==> src/rtl/mxint8_negate_arb_pkg.sv <==
// Shared MXINT8 constants plus types for the two-requester negate arbiter.
// The backtick block below stands in for the shared mxint8_includes.v header.
`ifndef MXINT8_INCLUDES_V
`define MXINT8_INCLUDES_V
`define BLOCK_SIZE 32
`define MXINT8_ELEMENT_WIDTH 8
`define MXINT8_UNUSED_ENCODE 8'h80
`endif

package mxint8_negate_arb_pkg;

    localparam int BLOCK_SIZE_DEF = `BLOCK_SIZE;
    localparam int ELEM_W_DEF     = `MXINT8_ELEMENT_WIDTH;
    localparam int SCALE_W_DEF    = 8;
    localparam int CNT_W          = 16;

    typedef enum logic {
        REQ0 = 1'b0,
        REQ1 = 1'b1
    } req_id_e;

endpackage

==> src/rtl/mxint8_negate_arb_if.sv <==
// Requester, result and counter bundle between the arbiter and its neighbours.
// slave is the arbiter's view, master the surrounding logic's view.
interface mxint8_negate_arb_if
    import mxint8_negate_arb_pkg::*;
#(
    parameter int BLOCK_SIZE = BLOCK_SIZE_DEF,
    parameter int ELEM_W     = ELEM_W_DEF,
    parameter int SCALE_W    = SCALE_W_DEF
) ();

    logic                                i_req0_valid;
    logic                                i_req1_valid;
    logic                                o_req0_ready;
    logic                                o_req1_ready;
    logic [SCALE_W-1:0]                  i_req0_scale;
    logic [SCALE_W-1:0]                  i_req1_scale;
    logic [BLOCK_SIZE-1:0][ELEM_W-1:0]   i_req0_elements;
    logic [BLOCK_SIZE-1:0][ELEM_W-1:0]   i_req1_elements;
    logic                                i_req0_unused_as_zero;
    logic                                i_req1_unused_as_zero;
    logic                                o_valid;
    logic                                i_ready;
    logic [SCALE_W-1:0]                  o_scale;
    logic [BLOCK_SIZE-1:0][ELEM_W-1:0]   o_elements;
    logic                                o_grant_id;
    logic [CNT_W-1:0]                    o_done_cnt0;
    logic [CNT_W-1:0]                    o_done_cnt1;

    modport slave (
        input  i_req0_valid, i_req1_valid,
        input  i_req0_scale, i_req1_scale,
        input  i_req0_elements, i_req1_elements,
        input  i_req0_unused_as_zero, i_req1_unused_as_zero,
        input  i_ready,
        output o_req0_ready, o_req1_ready,
        output o_valid, o_scale, o_elements, o_grant_id,
        output o_done_cnt0, o_done_cnt1
    );

    modport master (
        output i_req0_valid, i_req1_valid,
        output i_req0_scale, i_req1_scale,
        output i_req0_elements, i_req1_elements,
        output i_req0_unused_as_zero, i_req1_unused_as_zero,
        output i_ready,
        input  o_req0_ready, o_req1_ready,
        input  o_valid, o_scale, o_elements, o_grant_id,
        input  o_done_cnt0, o_done_cnt1
    );

endinterface

==> src/rtl/mxint8_negate.sv <==
// Combinational per-element MXINT8 negate.
// The unused encoding either survives or collapses to zero.
module mxint8_negate
    import mxint8_negate_arb_pkg::*;
#(
    parameter int BLOCK_SIZE = BLOCK_SIZE_DEF,
    parameter int ELEM_W     = ELEM_W_DEF
) (
    input  logic [BLOCK_SIZE-1:0][ELEM_W-1:0] elements,
    input  logic                              unused_as_zero,
    output logic [BLOCK_SIZE-1:0][ELEM_W-1:0] negated
);

    localparam logic [ELEM_W-1:0] UNUSED = ELEM_W'(`MXINT8_UNUSED_ENCODE);

    always_comb begin
        negated = '0;
        for (int i = 0; i < BLOCK_SIZE; i++) begin
            // Most-negative code has no positive twin; never wrap it.
            if (elements[i] == UNUSED) begin
                negated[i] = unused_as_zero ? '0 : UNUSED;
            end else begin
                negated[i] = '0 - elements[i];
            end
        end
    end

endmodule

==> src/rtl/mxint8_negate_arb.sv <==
// Two-requester round-robin front end sharing one MXINT8 negate datapath.
// One-deep registered result stage, full throughput, saturating retire counts.
module mxint8_negate_arb
    import mxint8_negate_arb_pkg::*;
#(
    parameter int BLOCK_SIZE = BLOCK_SIZE_DEF,
    parameter int ELEM_W     = ELEM_W_DEF,
    parameter int SCALE_W    = SCALE_W_DEF
) (
    input  logic                 i_clk,
    input  logic                 i_rst,
    mxint8_negate_arb_if.slave   bus
);

    logic                              load_en;
    logic                              gnt0;
    logic                              gnt1;
    logic                              acc0;
    logic                              acc1;
    logic                              accept;
    logic                              retire;
    req_id_e                           sel;
    req_id_e                           prio;

    logic [BLOCK_SIZE-1:0][ELEM_W-1:0] mux_elems;
    logic [BLOCK_SIZE-1:0][ELEM_W-1:0] neg_elems;
    logic [SCALE_W-1:0]                mux_scale;
    logic                              mux_uaz;

    logic                              valid_q;
    logic [SCALE_W-1:0]                scale_q;
    logic [BLOCK_SIZE-1:0][ELEM_W-1:0] elems_q;
    req_id_e                           id_q;
    logic [CNT_W-1:0]                  cnt0_q;
    logic [CNT_W-1:0]                  cnt1_q;

    always_comb begin
        load_en = !valid_q | bus.i_ready;
        gnt0    = bus.i_req0_valid & ((prio == REQ0) | !bus.i_req1_valid);
        gnt1    = bus.i_req1_valid & ((prio == REQ1) | !bus.i_req0_valid);
        acc0    = load_en & gnt0 & !i_rst;
        acc1    = load_en & gnt1 & !i_rst;
        accept  = acc0 | acc1;
        retire  = valid_q & bus.i_ready;
        sel     = acc1 ? REQ1 : REQ0;
    end

    always_comb begin
        mux_elems = bus.i_req0_elements;
        mux_scale = bus.i_req0_scale;
        mux_uaz   = bus.i_req0_unused_as_zero;
        if (sel == REQ1) begin
            mux_elems = bus.i_req1_elements;
            mux_scale = bus.i_req1_scale;
            mux_uaz   = bus.i_req1_unused_as_zero;
        end
    end

    mxint8_negate #(
        .BLOCK_SIZE (BLOCK_SIZE),
        .ELEM_W     (ELEM_W)
    ) u_negate (
        .elements       (mux_elems),
        .unused_as_zero (mux_uaz),
        .negated        (neg_elems)
    );

    always_ff @(posedge i_clk) begin
        if (i_rst) begin
            valid_q <= 1'b0;
            scale_q <= '0;
            elems_q <= '0;
            id_q    <= REQ0;
            prio    <= REQ0;
        end else if (accept) begin
            valid_q <= 1'b1;
            scale_q <= mux_scale;
            elems_q <= neg_elems;
            id_q    <= sel;
            prio    <= (sel == REQ0) ? REQ1 : REQ0;
        end else if (retire) begin
            valid_q <= 1'b0;
        end
    end

    always_ff @(posedge i_clk) begin
        if (i_rst) begin
            cnt0_q <= '0;
            cnt1_q <= '0;
        end else if (retire) begin
            if (id_q == REQ0 && cnt0_q != '1) cnt0_q <= cnt0_q + 1'b1;
            if (id_q == REQ1 && cnt1_q != '1) cnt1_q <= cnt1_q + 1'b1;
        end
    end

    assign bus.o_req0_ready = acc0;
    assign bus.o_req1_ready = acc1;
    assign bus.o_valid      = valid_q;
    assign bus.o_scale      = scale_q;
    assign bus.o_elements   = elems_q;
    assign bus.o_grant_id   = id_q;
    assign bus.o_done_cnt0  = cnt0_q;
    assign bus.o_done_cnt1  = cnt1_q;

endmodule

==> src/flat_wrapper.sv <==
// flat-port wrapper written by rule: the top's interface ports become plain ports
module mxint8_negate_arb_flat import mxint8_negate_arb_pkg::*;
#(
    parameter int BLOCK_SIZE = BLOCK_SIZE_DEF,
    parameter int ELEM_W     = ELEM_W_DEF,
    parameter int SCALE_W    = SCALE_W_DEF
)
  (i_clk, i_rst, bus_i_req0_valid, bus_i_req1_valid, bus_i_req0_scale, bus_i_req1_scale, bus_i_req0_elements, bus_i_req1_elements, bus_i_req0_unused_as_zero, bus_i_req1_unused_as_zero, bus_i_ready, bus_o_req0_ready, bus_o_req1_ready, bus_o_valid, bus_o_scale, bus_o_elements, bus_o_grant_id, bus_o_done_cnt0, bus_o_done_cnt1);
  mxint8_negate_arb_if #(.BLOCK_SIZE(BLOCK_SIZE), .ELEM_W(ELEM_W), .SCALE_W(SCALE_W)) bus_i ();
  input  logic i_clk;
  input  logic i_rst;
  input wire logic [$bits(bus_i.i_req0_valid)-1:0] bus_i_req0_valid;
  input wire logic [$bits(bus_i.i_req1_valid)-1:0] bus_i_req1_valid;
  input wire logic [$bits(bus_i.i_req0_scale)-1:0] bus_i_req0_scale;
  input wire logic [$bits(bus_i.i_req1_scale)-1:0] bus_i_req1_scale;
  input wire logic [$bits(bus_i.i_req0_elements)-1:0] bus_i_req0_elements;
  input wire logic [$bits(bus_i.i_req1_elements)-1:0] bus_i_req1_elements;
  input wire logic [$bits(bus_i.i_req0_unused_as_zero)-1:0] bus_i_req0_unused_as_zero;
  input wire logic [$bits(bus_i.i_req1_unused_as_zero)-1:0] bus_i_req1_unused_as_zero;
  input wire logic [$bits(bus_i.i_ready)-1:0] bus_i_ready;
  output wire logic [$bits(bus_i.o_req0_ready)-1:0] bus_o_req0_ready;
  output wire logic [$bits(bus_i.o_req1_ready)-1:0] bus_o_req1_ready;
  output wire logic [$bits(bus_i.o_valid)-1:0] bus_o_valid;
  output wire logic [$bits(bus_i.o_scale)-1:0] bus_o_scale;
  output wire logic [$bits(bus_i.o_elements)-1:0] bus_o_elements;
  output wire logic [$bits(bus_i.o_grant_id)-1:0] bus_o_grant_id;
  output wire logic [$bits(bus_i.o_done_cnt0)-1:0] bus_o_done_cnt0;
  output wire logic [$bits(bus_i.o_done_cnt1)-1:0] bus_o_done_cnt1;
  assign bus_i.i_req0_valid = bus_i_req0_valid;
  assign bus_i.i_req1_valid = bus_i_req1_valid;
  assign bus_i.i_req0_scale = bus_i_req0_scale;
  assign bus_i.i_req1_scale = bus_i_req1_scale;
  assign bus_i.i_req0_elements = bus_i_req0_elements;
  assign bus_i.i_req1_elements = bus_i_req1_elements;
  assign bus_i.i_req0_unused_as_zero = bus_i_req0_unused_as_zero;
  assign bus_i.i_req1_unused_as_zero = bus_i_req1_unused_as_zero;
  assign bus_i.i_ready = bus_i_ready;
  assign bus_o_req0_ready = bus_i.o_req0_ready;
  assign bus_o_req1_ready = bus_i.o_req1_ready;
  assign bus_o_valid = bus_i.o_valid;
  assign bus_o_scale = bus_i.o_scale;
  assign bus_o_elements = bus_i.o_elements;
  assign bus_o_grant_id = bus_i.o_grant_id;
  assign bus_o_done_cnt0 = bus_i.o_done_cnt0;
  assign bus_o_done_cnt1 = bus_i.o_done_cnt1;
  mxint8_negate_arb #(.BLOCK_SIZE(BLOCK_SIZE), .ELEM_W(ELEM_W), .SCALE_W(SCALE_W)) u_core (.i_clk(i_clk), .i_rst(i_rst), .bus(bus_i));
endmodule
==> config.mk <==
export PLATFORM = ihp-sg13g2
export DESIGN_NAME = mxint8_negate_arb_flat
export DESIGN_NICKNAME = d
export VERILOG_FILES = /design/src/rtl/mxint8_negate_arb_pkg.sv /design/src/rtl/mxint8_negate_arb_if.sv /design/src/rtl/mxint8_negate.sv /design/src/rtl/mxint8_negate_arb.sv /design/src/flat_wrapper.sv
export SDC_FILE = /design/constraint.sdc
export NUM_CORES = 1
export LEC_CHECK = 0
export BUFFER_PORTS_ARGS = -buffer_cell sg13g2_buf_2
export CAP_MARGIN = 5
export CORE_ASPECT_RATIO = 1.75
export CORE_MARGIN = 18
export CORE_UTILIZATION = 48
export DETAILED_ROUTE_END_ITERATION = 10
export PLACE_DENSITY = 0.91
export REMOVE_ABC_BUFFERS = 1
export SLEW_MARGIN = 20
export SYNTH_ARGS = -nofsm -noshare
export SYNTH_HDL_FRONTEND = slang
export SYNTH_SLANG_ARGS = --single-unit
export TNS_END_PERCENT = 1
==> constraint.sdc <==
create_clock -name i_clk -period 1.2 [get_ports i_clk]
set_input_delay 0.06 -clock i_clk [delete_from_list [all_inputs] [get_ports i_clk]]
set_output_delay 0.06 -clock i_clk [all_outputs]
set_load 0.02 [all_outputs]
==> flow_summary.json <==
{
  "wl_um": 142000,
  "vias": 26900,
  "wl_per_cell_um": 35.1,
  "post-route-drc-count": 0,
  "syn2layout_area_growth_pct": 35.3,
  "r2r_cells": 10,
  "final_common_cell": "buf_2",
  "die_area_mm2": 0.108,
  "clockBufferDepth": 3,
  "syn-instance-count": 2813,
  "start_util": 0.485,
  "setup_viol": 93,
  "first_iter_violations": 2835,
  "peakVddDrop_v": 0.0126,
  "portBuffers": 834,
  "multi_input_area_mm2": 0.0222,
  "worst_hold_slack_ns": 0.0531,
  "slew_headroom": 0.822,
  "end_kind": "flip-flop",
  "min_period_ns": 1.40,
  "power_leakage_uw": 2.32,
  "cts_max_level": 3,
  "yosys_warnings": 1,
  "synth_seq_cells": 299,
  "cts_sinks": 299,
  "ys_seq_area_frac": 0.360,
  "timing.final.crit_share": 1.17,
  "path_clk_slew_ns": 0.03,
  "setup_ws_ns": -0.201,
  "grt_max_degree": 9,
  "hold_viol": 0,
  "critical_path_peak_fanout": 5,
  "synth_area_mm2": 0.0407,
  "rsz0062_at_grt": "true",
  "avgViaCountPerCell": 6.65,
  "dp_hpwl_um": 106000,
  "grt-ovfl-total": 0,
  "core_area_mm2": 0.0839,
  "fin_util": 0.656,
  "grtUsageTotal": 0.155,
  "slowest_delay_ns": 0.37,
  "critical_path_arrival_ns": 1.54,
  "status": "finished, violations left",
  "dr.pass1.iters": 7,
  "max_clock_freq_mhz": 714,
  "failed_checks": "setup timing",
  "cts_made_buffers": 47,
  "rows": 101,
  "final_cell_mix": "buf_2 (890), nor2_1 (335), tiehi (299)",
  "grt_first_pass_wirelength_um": 191000,
  "worstSetupPathType": "in2reg",
  "cp.required_ns": 1.33,
  "endpoint": "u_core.bus.o_elements[87]",
  "synth_cell_types": 37,
  "r2r-start": "u_core.prio",
  "fin_nets": 4571,
  "regToRegEndpoint": "u_core.bus.o_elements[87]",
  "hp-class": "in2reg",
  "max_slew.worst_pin.slew_ns": 0.447,
  "grt_pass1_vias": 24200,
  "insertion_delay_ns": 0.27,
  "ff_latch_area_mm2": 0.0147,
  "die_h_um": 421,
  "r2r_slack_ns": -0.13,
  "avgSynthCellArea_um2": 14.5,
  "clockRootBuffer": "buf_16",
  "place.gp.congestion": 0.682,
  "pin_count": 835,
  "dieWidth_um": 256,
  "antenna_found_initial": 0,
  "start_kind": "input pin",
  "diodes": 0,
  "skew_ns": 0.00897,
  "n_fill_cell": 3769,
  "synthFlopType": "dfrbpq_1",
  "taps": 0,
  "crit_start": "bus_i_req1_elements[80]",
  "power.density_mw_per_mm2": 538,
  "crit_path_cell_trace": "dlygate4sd3_1, buf_2, or4_1, nor3_1, mux2_1, or3_1, nand3_1",
  "maxCapViolations": 0,
  "crit_path_top_delay_cell": "dlygate4sd3_1",
  "final_antenna_net_count": 0,
  "final_layout_size_suffix_gt1_frac": 0.297,
  "drv_fanout": 0,
  "final_max_slew_viol_count": 0,
  "cts_tree": "done"
}
## kinds of logic (layout without fill, tap and decap cells)
group / count (synthesis) / after routing / synth area share
and+or+nand+nor: 1303 / 1303 / 0.281
AOI/OAI and AO/OA: 499 / 499 / 0.120
buffers and inverters: 375 / 1301 / 0.109
DFF: 299 / 299 / 0.360
xor gates and xnor gates: 208 / 208 / 0.0742
muxes: 128 / 128 / 0.0570
other: 1 / 299 / 0.000178
## Yosys cell counts, drive strengths merged (22+ instances only)
cell type	count	area, µm²
a21oi	175	1590
a221oi	33	479
a22oi	53	575
and2	22	200
and3	22	279
buf	363	4340
dfrbpq	299	14600
mux2	128	2320
nand2	200	1450
nand2b	49	450
nand3	125	1130
nor2	354	2570
nor2b	72	653
nor3	299	2730
nor4	33	392
o21ai	220	2000
or2	33	299
or3	35	445
or4	45	653
xnor2	167	2420
xor2	41	595
## metrics by stage
stage | area [µm²] | setup TNS [ns] | power [µW] | cells | setup slack [ns]
after floorplan | 38500 | -2740.26 | 17600 | 2748 | -10.98
after global placement | 50200 | -15.71 | 19500 | 3929 | -0.137
after detailed placement | 50200 | -17.72 | 19700 | 3930 | -0.245
after CTS | 54000 | -1.50 | 29200 | 4032 | -0.0618
after global routing | 55100 | -14.81 | 30400 | 4037 | -0.202
final | 55100 | -2.32 | 29600 | 4037 | -0.201
## routing by layer
layer | share of wire | routed length (µm) | global-route usage
Metal5 | 0.0056 | 786 | 0
Metal4 | 0.13 | 18600 | 0.0216
Metal3 | 0.40 | 57000 | 0.225
Metal2 | 0.46 | 65200 | 0.393
## final cells by class
type                       instances  area share
timing repair buffer            1239       0.249
sequential                       299       0.266
tie                              299      0.0394
inverter                          12     0.00181
multi-input combinational       2138       0.403
clock buffer                      50      0.0412
## sequential cells by signal, summed over array words and instances, names as in the netlist
register / flops
u_core.bus.o_done_cnt0: 16
u_core.bus.o_grant_id: 1
u_core.prio: 1
u_core.bus.o_valid: 1
u_core.bus.o_done_cnt1: 16
u_core.bus.o_elements: 256
u_core.bus.o_scale: 8
## critical path: cells and delay by family
family | cells | cell delay, ns
buffers and inverters | 2 | 0.48
muxes | 1 | 0.21
and+or+nand+nor | 4 | 0.78
## timing repair
item                                    4_1_cts  5_1_grt
hold buffers                                 45        2
pin swaps                                    36       99
gates resized for setup                      95      151
hold endpoints to repair                     39        2
setup buffers                                 7        4
endpoints found under the setup margin      254      287
## worst min path at each step
stage	endpoint	depth (start not counted)	from
floorplan	u_core.bus.o_done_cnt0[15]	1	i_rst
global placement	u_core.bus.o_scale[2]	3	bus_i_req1_scale[2]
detailed placement	u_core.bus.o_scale[7]	3	bus_i_req1_scale[7]
CTS	u_core.bus.o_elements[13]	4	bus_i_req0_elements[13]
global route	u_core.bus.o_elements[112]	3	bus_i_req1_elements[112]
finish	u_core.bus.o_elements[112]	3	bus_i_req1_elements[112]
## power breakdown
| group | internal (µW) | switching, µW |
|---|---|---|
| Combinational | 2510 | 3040 |
| Clock | 6060 | 3310 |
| Sequential | 14400 | 305 |
Note: power is estimated with default switching activity, not from simulation.
